### config.mk
export PLATFORM = ihp-sg13g2
export DESIGN_NAME = bitonic_loader
export DESIGN_NICKNAME = d
export VERILOG_FILES = /design/src/rtl/bitonic_loader.sv
export SDC_FILE = /design/constraint.sdc
export NUM_CORES = 1
export LEC_CHECK = 0
export ABC_AREA = 1
export ABC_CLOCK_PERIOD_IN_PS = 900
export BUFFER_PORTS_ARGS = -buffer_cell sg13g2_buf_4
export CELL_PAD_IN_SITES_DETAIL_PLACEMENT = 0
export CELL_PAD_IN_SITES_GLOBAL_PLACEMENT = 1
export CORE_UTILIZATION = 31
export CTS_BUF_LIST = sg13g2_buf_8 sg13g2_buf_16
export CTS_CLUSTER_DIAMETER = 200
export DETAILED_ROUTE_END_ITERATION = 7
export GPL_TIMING_DRIVEN = 0
export PLACE_DENSITY = 0.77
export SLEW_MARGIN = 20
export SYNTH_ARGS = -nofsm -noshare
export SYNTH_HDL_FRONTEND = slang
export SYNTH_SLANG_ARGS = --single-unit
export TNS_END_PERCENT = 1
### constraint.sdc
create_clock -name clk -period 0.9 [get_ports clk]
set_input_delay 0.09 -clock clk [delete_from_list [all_inputs] [get_ports clk]]
set_output_delay 0.09 -clock clk [all_outputs]
set_load 0.005 [all_outputs]
### src/rtl/bitonic_loader.sv
// bitonic_loader: gathers NUM_ELEMS words into a packed block and issues it to a sort node.
// Define BITONIC_LOADER_PAD_EN to let in_last close a short block, padding the rest with all-ones.
module bitonic_loader #(
    parameter int DATA_WIDTH  = 8,
    parameter int NUM_ELEMS   = 8,
    parameter int NODE_DWIDTH = DATA_WIDTH * NUM_ELEMS
) (
    input  logic                         clk,
    input  logic                         reset,
    input  logic                         in_valid,
    input  logic [DATA_WIDTH-1:0]        in_data,
    input  logic                         in_last,
    output logic                         in_ready,
    output logic                         valid,
    output logic [NODE_DWIDTH-1:0]       data_out,
    input  logic                         done,
    output logic                         busy,
    output logic [$clog2(NUM_ELEMS):0]   count
);
    localparam int CW = $clog2(NUM_ELEMS) + 1;
    typedef enum logic [1:0] {FILL, ISSUE, WAIT} state_t;
    state_t state, state_next;
    logic accept, full, pad;
    logic [CW-1:0] count_inc;
    assign accept    = in_valid && in_ready;
    assign count_inc = count + 1'b1;
    assign full      = count_inc == CW'(NUM_ELEMS);
`ifdef BITONIC_LOADER_PAD_EN
    assign pad = in_last && !full;
`else
    logic unused_last;
    assign unused_last = in_last;
    assign pad = 1'b0;
`endif
    always_ff @(posedge clk) begin
        if (reset) state <= FILL;
        else       state <= state_next;
    end
    always_comb begin
        state_next = state == ISSUE ? WAIT
                   : state == WAIT  ? (done ? FILL : WAIT)
                   : (accept && (full || pad)) ? ISSUE : FILL;
    end
    always_comb begin
        in_ready = state == FILL;
        valid    = state == ISSUE;
        busy     = state != FILL;
    end
    // A padded block closes with every slot above the last word forced to all-ones.
    always_ff @(posedge clk) begin
        if (reset) begin
            count    <= '0;
            data_out <= '0;
        end else if (accept) begin
            for (int i = 0; i < NUM_ELEMS; i++) begin
                if (CW'(i) == count) data_out[i*DATA_WIDTH +: DATA_WIDTH] <= in_data;
                else if (pad && CW'(i) > count) data_out[i*DATA_WIDTH +: DATA_WIDTH] <= '1;
            end
            count <= pad ? CW'(NUM_ELEMS) : count_inc;
        end else if (state == WAIT && done) begin
            count <= '0;
        end
    end
endmodule

# Yosys cells after proc, flatten, opt, wreduce, memory -nomap -nowiden
# Cells that the tools add are included.
totals:
  out_inout_bits: 71
  word_cells: 51
  regBits: 70
classes:
  n_eq_ne: 10
  addsub: 1
  reduce_logical: 16
  mux: 13
op_table:
  columns: ["op", "n"]
  rows:
  - ["$mux W8", 7]
  - ["$eq A3 B4 Y1 const A", 4]
  - ["$reduce_and A2 Y1", 8]
  - ["$eq A2 B4 Y1 const A", 2]
  - ["$mux W4", 2]
  - ["$mux W2", 3]
  - ["$add A4 B1 Y4 const B", 1]
  - ["$eq A1 B4 Y1 const A", 1]
  - ["$eq A4 B4 Y1 const B", 1]
  - ["$logic_not A4 Y1", 1]
  - ["$reduce_bool A2 Y1", 2]
  - ["$logic_and A1 B1 Y1", 3]
  - ["$eq A2 B1 Y1 const B", 1]
  - ["$eq A2 B2 Y1 const B", 1]
  - ["$logic_not A2 Y1", 1]
  - ["$reduce_or A2 Y1", 1]
  - ["$mux W1", 1]

# Logic depth before layout (Yosys ltp)
# Gate-level depths: netlist of run 1.
depth:
  depth_word: 6
  ltp_mapped: 7
  ltp_nobuf: 6

# Worst setup path before layout of run 1
# No wires, ideal clock.
synth_timing:
  kind: "reg2reg"
  start: "register count[1]"
  end: "register data_out[48]"
  stages_incl_launch_ff: 7
  required_time_ns: 0.782
  arrival_time_ns: 0.825
  slack_ns: -0.043
  path_buffers: 2
  path_cell_list: "dfrbpq_1 -> nor2b_1 -> buf_2 -> buf_1 -> nand4_1 -> nand2_1 -> nor2_1"
synth_between:
  elab_chain_len: 2
synth_lines:
  columns: ["element", "line", "text"]
  rows:
  - ["start: declaration", "18", "output logic [$clog2(NUM_ELEMS):0] count"]
  - ["start signal: assignment", "59", "count <= pad ? CW'(NUM_ELEMS) : count_inc;"]
  - ["$eq A3 B4 Y1", "56", "if (CW'(i) == count) data_out[i*DATA_WIDTH +: DATA_WIDTH] <= in_data;"]
  - ["$reduce_and A2 Y1 (no line)", null, null]
  - ["end signal: indexed assignment", "56", null]
  - ["end: declaration", "15", "output logic [NODE_DWIDTH-1:0] data_out,"]
# No other way between the ends.
# A chain may end at the register's enable or synchronous reset.

# Final worst setup path of run 1
layout_timing:
  start: "register state[0]"
  end: "register data_out[30]"
layout_between:
  elab_chain_len: 3
layout_lines:
  columns: ["element", "line", "text"]
  rows:
  - ["start: declaration", "22", "state_t state, state_next;"]
  - ["start signal: assignment", "37", "else state <= state_next;"]
  - ["$logic_not A2 Y1", "45", "in_ready = state == FILL;"]
  - ["$logic_and A1 B1 Y1", "25", "assign accept = in_valid && in_ready;"]
  - ["$reduce_and A2 Y1 (no line)", null, null]
# No other way between the ends.

==> impl_metrics.csv, run 1 <==
group,metric,value,unit
outcome,status,"complete, but fails checks",
outcome,violations,"max-fanout violations, negative setup slack",
sta,drv_slew,0,
clocking,htreeDepth,4,
synth,yosysUniqueCellTypes,19,
global_routing,grt.overflow.total,0,
power_and_ir_drop,peakVddDrop,0.0126,V
synth,yosysWarnings,1,
synth,syn_area_per_cell,15.3,µm²
die,core_area,19800,µm²
critical_path,max_stage_delay,190,ps
critical_path,crit_buf_inv,3,
placed_design,pre_cts_ws,-435,ps
drt,firstDrtPassIters,4,
sta,setup_ws,-187,ps
global_routing,grt_util_all_layers,7.07,%
power_and_ir_drop,switching_share,16.8,%
sta,fin_crit,1090,ps
clocking,clk_latency,300,ps
die,fp.dieArea,31400,µm²
drt,drt_wl_total,15.5,mm
drt,num_vias,3390,
critical_path,cp-end-kind,"flip-flop",
drt,routed_via_density,5.26,
critical_path,worst_path_dominant_cell_family,"simple AND/OR/NAND/NOR gates",
sta,worstMarginPinSlew,276,ps
critical_path,path_cells,"buf_2 -> nor2_2 -> nand2_2 -> nor2_2 -> buf_8 -> and2_1 -> buf_8 -> nor2_1 -> nor2_1",
final_layout,area_growth,56.1,%
die,die_x,177,µm
critical_path,arrival,1260,ps
drt,ant_nets,0,
clocking,cts_root_buf,"buf_8",
power_and_ir_drop,combPwrFrac,7.0,%
critical_path,crit_required,1070,ps
global_routing,grt_pass1_wl,24.3,mm
hold_path,hp-start,"done",
clocking,clk_pin_slew_worst_paths,30,ps
placed_design,hpwl,11.8,mm
die,initial_core_util,31.6,%
final_layout,antennaDiodeCount,0,
power_and_ir_drop,power_frac_seq,49.3,%
hold_path,hold_path_depth,3,
power_and_ir_drop,pwr-share-clk,43.7,%
power_and_ir_drop,netSwitchingPower,1480,µW
sta,finalSetupTns,-7520,ps
power_and_ir_drop,design_power_total,8800,µW
power_and_ir_drop,internal_power,7320,µW
clocking,cts_sinks,70,
sta,finalHoldViolCount,0,
drt,drt-initial-drc-count,169,
critical_path,worst-setup-path-type,"reg -> reg",
power_and_ir_drop,p_leak,0.698,µW
critical_path,regToRegSetupSlack,-190,ps
sta,clock_skew,5.18,ps
clocking,cts_made_buffers,17,
hold_path,hold_path.class,"in -> reg",
critical_path,rr_endpoint,"data_out[30]",
final_layout,layout-drive-gt1-share,25.7,%
synth,syn_inst,408,
synth,ys_seq_area_share,54.8,%
die,ioPinCount,84,
synth,ys_ff_latch,70,
sta,drv_fanout,1,
power_and_ir_drop,pwr_density_cell,900,nW/µm²
drt,wl_per_cell,24.1,µm
synth,synth_area,6260,µm²
sta,rsz0062_at_grt,"true",
critical_path,cp_slowest_cell,"dfrbpq_2",
critical_path,cp-start-kind,"flip-flop",
die,fp.dieH,177,µm
global_routing,antenna_found_initial,0,
critical_path,ff2ff_path_depth,9,
run,drv_cap,0,
critical_path,timing.rr.start,"state[0]",
placed_design,portBuffers,82,
sta,fmax,0.920,GHz
die,tap_cells,0,
placed_design,place.gp.congestion,0.520,
die,rows,37,
global_routing,grt_pass1_vias,3540,
global_routing,grt_max_degree,17,
critical_path,path_max_fanout,8,
sta,whs,21.2,ps
final_layout,final_core_util,49.4,%
sta,slew_headroom,89.0,%
clocking,clock_path_buffers,2,
sta,setup_viol,68,
clocking,cts_tree,"done",
hold_path,hold_end,"state[1]",
drt,drc,0,
final_layout,nets,645,
sta,fin_crit_sh,121,%
synth_stat cells, drive strengths merged:
master	instances	area, µm²
a21oi	4	36.3
buf	27	218
nand3	19	172
dfrbpq	70	3430
tiehi	1	7.26
inv	15	83.5
nor2	88	653
nor2b	53	481
nand4	56	610
nand3b	1	12.7
o21ai	2	18.1
nor3	2	25.4
nand2	68	497
and2	2	18.1
power by group through the flow:
stage / clock (µW) / combinational, µW / sequential [µW]
CTS: 3930 / 593 / 4340
detailed placement: 0 / 486 / 4380
floorplan: 0 / 254 / 4370
global route: 4080 / 674 / 4340
finish: 3840 / 615 / 4340
global placement: 0 / 452 / 4380
stage by stage:
step	cell area, µm²	instances
finish	9780	645
global route	9780	645
CTS	9630	640
detailed placement	8190	589
global placement	7970	559
floorplan	6780	477
flip-flops by register name, summed over array words and instances, names as in the netlist:
name / count
data_out: 64
state: 2
count: 4
worst reg2reg max path, stage delays in order (launching register included):
cell	delay [ps]
dfrbpq_2	190
buf_2	80
nor2_2	80
nand2_2	100
nor2_2	130
buf_8	110
and2_1	100
buf_8	90
nor2_1	30
nor2_1	50
placed cells by master (no fill, tap or decap), types with 2 or more instances in the layout:
| cell type | count |
|---|---|
| a21oi_1 | 4 |
| and2_1 | 2 |
| buf_1 | 32 |
| buf_16 | 18 |
| buf_2 | 11 |
| buf_4 | 92 |
| buf_8 | 26 |
| dfrbpq_1 | 64 |
| dfrbpq_2 | 6 |
| inv_1 | 29 |
| nand2_1 | 65 |
| nand2_2 | 3 |
| nand3_1 | 19 |
| nand4_1 | 56 |
| nor2_1 | 82 |
| nor2_2 | 6 |
| nor2b_1 | 52 |
| nor3_2 | 2 |
| o21ai_1 | 2 |
| tiehi | 70 |
cell type report:
class / count / area [µm²]
clock buffer: 17 / 749
tie: 70 / 508
sequential: 70 / 3440
multi-input combinational: 295 / 2550
fill: 1188 / 10000
timing repair buffer: 136 / 1990
clock inverter: 15 / 81.6
inverter: 15 / 83.5
buffer: 27 / 370
routing by layer:
layer / track usage [%] / wire length, µm / vias to the layer above
Metal1: - / - / 1800
Metal2: 17.8 / 8120 / 1492
Metal3: 10.8 / 6710 / 96
Metal4: 0.520 / 685 / 2
Metal5: 0 / 7 / -
kinds of logic (layout without fill, tap and decap cells):
kind of cell | Yosys count | in the layout | synth area share, %
buffers and inverters | 42 | 210 | 4.81
AO/OA/AOI/OAI | 6 | 6 | 0.869
AND/OR/NAND/NOR | 289 | 289 | 39.4
other | 1 | 70 | 0.116
flip-flops | 70 | 70 | 54.8
repair_timing:
action                                 CTS  global route
setup endpoints to repair               69            69
gates resized for setup                 70            13
setup buffers                           19             6
hold buffers                             1             0
endpoints found under the hold margin    4             0
pin swaps                               33            21
how the worst max path moves through the flow:
| stage | cells after the start | startpoint | slack, ps | endpoint |
|---|---|---|---|---|
| after floorplan | 6 | count[2] | -3 | data_out[56] |
| after global placement | 5 | state[0] | -270 | data_out[55] |
| after detailed placement | 6 | state[1] | -440 | data_out[51] |
| after CTS | 8 | state[0] | -150 | count[3] |
| after global routing | 9 | state[0] | -220 | data_out[30] |
| final | 9 | state[0] | -190 | data_out[30] |
No activity file was read; power rests on OpenSTA's default activity.
==> run 2, diff against run 1 <==
--- a/config.mk
+++ b/config.mk
@@ -15,6 +15,7 @@
 export CTS_CLUSTER_DIAMETER = 200
 export DETAILED_ROUTE_END_ITERATION = 7
 export GPL_TIMING_DRIVEN = 0
+export HOLD_SLACK_MARGIN = 0.03
 export PLACE_DENSITY = 0.77
 export SLEW_MARGIN = 20
 export SYNTH_ARGS = -nofsm -noshare
==> impl_metrics.csv, run 2 (synthesized netlist as in run 1, its figures left out) <==
group,metric,value,unit
sta,whs,112,ps
placed_design,portBuffers,82,
critical_path,ff2ff_path_depth,9,
critical_path,timing.rr.start,"state[0]",
drt,firstDrtPassIters,4,
clocking,cts_made_buffers,17,
final_layout,area_growth,56.4,%
global_routing,grt_pass1_vias,3538,
sta,setup_ws,-183,ps
critical_path,path_max_fanout,8,
critical_path,cp-end-kind,"flip-flop",
sta,drv_fanout,1,
drt,drt-initial-drc-count,222,
die,ioPinCount,84,
sta,fin_crit_sh,120,%
final_layout,largest_register,"data_out",
sta,drv_slew,0,
final_layout,nets,646,
clocking,clk_latency,300,ps
clocking,clk_pin_slew_worst_paths,30,ps
critical_path,crit_required,1070,ps
final_layout,antennaDiodeCount,0,
drt,routed_via_density,5.29,
die,initial_core_util,31.6,%
drt,wl_per_cell,24.1,µm
die,die_x,177,µm
critical_path,regToRegSetupSlack,-180,ps
global_routing,antenna_found_initial,0,
critical_path,cp_slowest_cell,"dfrbpq_2",
final_layout,largest_reg_flops,64,
outcome,violations,"max-fanout violations, negative setup slack",
final_layout,final_cell_mix,"buf_4, nor2_1, tiehi",
power_and_ir_drop,pwr_density_cell,899,nW/µm²
drt,num_vias,3417,
global_routing,grt.overflow.total,0,
clocking,cts_sinks,70,
die,fp.dieH,177,µm
hold_path,hold_path.class,"in -> reg",
sta,fin_crit,1080,ps
power_and_ir_drop,p_leak,0.698,µW
sta,clock_skew,7.27,ps
sta,worstMarginPinSlew,279,ps
sta,finalHoldViolCount,0,
sta,fmax,0.923,GHz
hold_path,hp-start,"reset",
final_layout,n_fill_cell,1186,
critical_path,cp-start-kind,"flip-flop",
die,rows,37,
drt,ant_nets,0,
clocking,cts_root_buf,"buf_8",
die,core_area,19800,µm²
clocking,clock_path_buffers,2,
critical_path,worst-setup-path-type,"reg -> reg",
critical_path,max_stage_delay,190,ps
clocking,htreeDepth,4,
power_and_ir_drop,design_power_total,8810,µW
critical_path,path_cells,"buf_2 -> nor2_2 -> nand2_2 -> nor2_2 -> buf_8 -> and2_1 -> buf_8 -> nor2_1 -> nor2_1",
drt,drc,0,
critical_path,rr_endpoint,"data_out[30]",
hold_path,hold_end,"data_out[36]",
placed_design,hpwl,11.8,mm
clocking,cts_tree,"done",
run,drv_cap,0,
global_routing,grt_max_degree,17,
critical_path,arrival,1260,ps
global_routing,grt_pass1_wl,24.4,mm
power_and_ir_drop,peakVddDrop,0.0125,V
final_layout,layout_top_registers,"data_out x64, count x4, state x2",
hold_path,hold_path_depth,5,
placed_design,place.gp.congestion,0.520,
final_layout,layout-drive-gt1-share,25.7,%
drt,drt_wl_total,15.6,mm
global_routing,grt_util_all_layers,7.08,%
sta,rsz0062_at_grt,"true",
die,tap_cells,0,
outcome,status,"complete, but fails checks",
die,fp.dieArea,31400,µm²
final_layout,final_common_cell,"buf_4",
sta,slew_headroom,88.9,%
sta,setup_viol,68,
==> run 2: worst max path at each step <==
stage	from	endpoint	slack (ps)	cells after the start
6_report	state[0]	data_out[30]	-180	9
5_1_grt	state[0]	data_out[30]	-220	9
4_1_cts	state[0]	count[3]	-150	8
3_5_place_dp	state[1]	data_out[51]	-440	6
3_3_place_gp	state[0]	data_out[55]	-270	5
2_1_floorplan	count[2]	data_out[56]	-3	6
==> run 2: cell type report <==
cell class	count	area, µm²	area share [%]
buffer	27	370	3.78
clock buffer	17	749	7.65
clock inverter	15	81.6	0.834
inverter	15	83.5	0.852
multi-input combinational	295	2550	26.0
sequential	70	3440	35.1
tie	70	508	5.19
timing repair buffer	137	2010	20.5
==> run 2: worst max-delay path: cells and delay by family (launching register included) <==
family        cells  cell delay (ps)
buf+inv           3              280
flops             1              190
simple gates      6              490
==> run 2: repair_timing <==
action,CTS,global route
setup endpoints to repair,69,69
hold endpoints to repair,4,0
hold buffers,2,0
setup buffers,19,6
resized for setup,70,13
pin swaps,33,21
==> run 2: power by group <==
part | internal, µW | switching [µW]
registers | 4310 | 30.8
clock network | 2710 | 1140
logic | 305 | 313
==> run 2: per-layer routing <==
layer,track usage (%),vias up,wire [µm]
Metal5,0,-,12
Metal2,17.8,1520,8180
Metal4,0.520,2,597
Metal1,-,1804,-
Metal3,10.8,91,6770
==> run 2: stage by stage <==
stage / utilization, % / setup TNS, ps / cells / setup WS (ps) / cell area (µm²)
final: 49.4 / -7480 / 646 / -183 / 9790
after global routing: 49.4 / -11430 / 646 / -223 / 9790
after CTS: 48.7 / -8020 / 641 / -145 / 9650
after detailed placement: 41.4 / -23320 / 589 / -435 / 8190
after global placement: 40.3 / -13070 / 559 / -271 / 7970
after floorplan: - / -50.7 / 477 / -2.99 / 6780
==> run 3, diff against run 2 <==
--- a/config.mk
+++ b/config.mk
@@ -17,6 +17,7 @@
 export GPL_TIMING_DRIVEN = 0
 export HOLD_SLACK_MARGIN = 0.03
 export PLACE_DENSITY = 0.77
+export REMOVE_ABC_BUFFERS = 1
 export SLEW_MARGIN = 20
 export SYNTH_ARGS = -nofsm -noshare
 export SYNTH_HDL_FRONTEND = slang
==> constraint.sdc (replaced) <==
create_clock -name clk -period 0.9 [get_ports clk]
set_input_delay 0.18 -clock clk [delete_from_list [all_inputs] [get_ports clk]]
set_output_delay 0.18 -clock clk [all_outputs]
set_load 0.005 [all_outputs]
==> impl_metrics.csv, run 3 (synthesized netlist as in run 1, its figures left out) <==
group,metric,value,unit
outcome,status,"complete, but fails checks",
outcome,violations,"max-fanout violations, negative setup slack",
critical_path,cp-start-kind,"flip-flop",
sta,drv_slew,0,
global_routing,antenna_found_initial,0,
final_layout,layout-drive-gt1-share,26.4,%
drt,drt-initial-drc-count,162,
clocking,cts_sinks,70,
drt,drc,0,
critical_path,rr_endpoint,"data_out[41]",
critical_path,ff2ff_path_depth,9,
clocking,cts_made_buffers,17,
final_layout,layout_top_registers,"data_out x64, count x4, state x2",
power_and_ir_drop,p_leak,0.695,µW
die,tap_cells,0,
die,fp.dieH,177,µm
die,initial_core_util,31.6,%
drt,wl_per_cell,23.8,µm
die,fp.dieArea,31400,µm²
sta,fin_crit_sh,120,%
final_layout,area_growth,57.2,%
final_layout,final_cell_mix,"buf_4, nor2_1, tiehi",
sta,slew_headroom,88.0,%
placed_design,place_inst,576,
placed_design,portBuffers,82,
final_layout,nets,652,
final_layout,largest_reg_flops,64,
drt,drt_wl_total,15.4,mm
critical_path,crit_required,1080,ps
hold_path,hp-start,"done",
global_routing,grt_pass1_vias,3506,
drt,ant_nets,0,
drt,num_vias,3325,
global_routing,grt.overflow.total,0,
final_layout,final_core_util,49.7,%
die,core_area,19800,µm²
drt,firstDrtPassIters,4,
sta,finalSetupTns,-9070,ps
run,drv_cap,0,
critical_path,path_max_fanout,5,
critical_path,critPathLaunch,"state[1]",
power_and_ir_drop,peakVddDrop,0.0209,V
clocking,clk_pin_slew_worst_paths,30,ps
critical_path,cp-end-kind,"flip-flop",
sta,setup_ws,-176,ps
sta,fin_crit,1080,ps
sta,setup_viol,70,
global_routing,grt_pass1_wl,23.8,mm
clocking,cts_tree,"done",
hold_path,hold_path.class,"in -> reg",
final_layout,antennaDiodeCount,0,
sta,finalHoldViolCount,0,
global_routing,grt_util_all_layers,6.88,%
placed_design,hpwl,11.1,mm
die,rows,37,
drt,routed_via_density,5.14,
clocking,htreeDepth,4,
sta,worstMarginPinSlew,302,ps
sta,clock_skew,2.95,ps
clocking,cts_root_buf,"buf_8",
sta,rsz0062_at_grt,"true",
critical_path,arrival,1260,ps
critical_path,cp-endpoint,"data_out[41]",
clocking,clk_latency,290,ps
placed_design,place.gp.congestion,0.490,
global_routing,grt_max_degree,17,
sta,fmax,0.929,GHz
critical_path,regToRegSetupSlack,-180,ps
sta,drv_fanout,1,
critical_path,worst-setup-path-type,"reg -> reg",
final_layout,final_common_cell,"buf_4",
power_and_ir_drop,pwr_density_cell,894,nW/µm²
final_layout,fin_cells,647,
critical_path,timing.rr.start,"state[1]",
final_layout,largest_register,"data_out",
die,ioPinCount,84,
clocking,clock_path_buffers,2,
die,die_x,177,µm
-- run 3: critical path, stage by stage (launching register included) --
cell      delay, ps
dfrbpq_2        200
nor3_2           90
buf_8           110
buf_16           70
buf_16           60
buf_16           60
buf_1           110
nand4_1         120
nand2_1          70
nor2_1           50
-- run 3: how the worst min path moves through the flow --
stage	end	slack, ps	cells after the start
finish	state[1]	110	3
global route	state[1]	90	3
CTS	state[1]	100	3
detailed placement	data_out[3]	300	2
global placement	data_out[3]	290	2
floorplan	count[1]	230	1
-- run 3: stage by stage --
step                      hold WS, ps  instance area [µm²]  power [µW]  setup WS, ps
after detailed placement          297                 8050        4850          -761
final                             107                 9840        8800          -176
after CTS                        95.5                 9660        8840          -175
after global placement            293                 7730        4820         -1810
after floorplan                   233                 6540        4610          -982
after global routing             86.5                 9840        9070          -274
-- run 3: power breakdown --
part	switching, µW	internal (µW)
Clock	1140	2690
Sequential	29.4	4310
Combinational	310	316
-- run 3: area by class of cell --
class,count,area (µm²)
Clock buffer,17,749
Tie cell,70,508
Fill cell,1180,9960
Inverter,15,83.5
Clock inverter,10,54.4
Multi-Input combinational cell,295,2560
Sequential cell,70,3440
Timing Repair Buffer,170,2450
-- run 3: what timing repair did --
action,CTS,global route
pin swaps,28,17
setup buffers,26,19
setup endpoints to repair,71,71
hold buffers,1,0
resized for setup,89,15
endpoints found under the hold margin,4,0
-- run 3: metal layers --
layer | part of all wire, % | vias up | GRT usage, % | wire length, µm
Metal4 | 1.8 | 0 | 0 | 270
Metal2 | 55 | 1468 | 17.7 | 8430
Metal3 | 44 | 47 | 10.6 | 6730
Metal5 | 0 | - | 0 | 0
Metal1 | - | 1810 | - | -
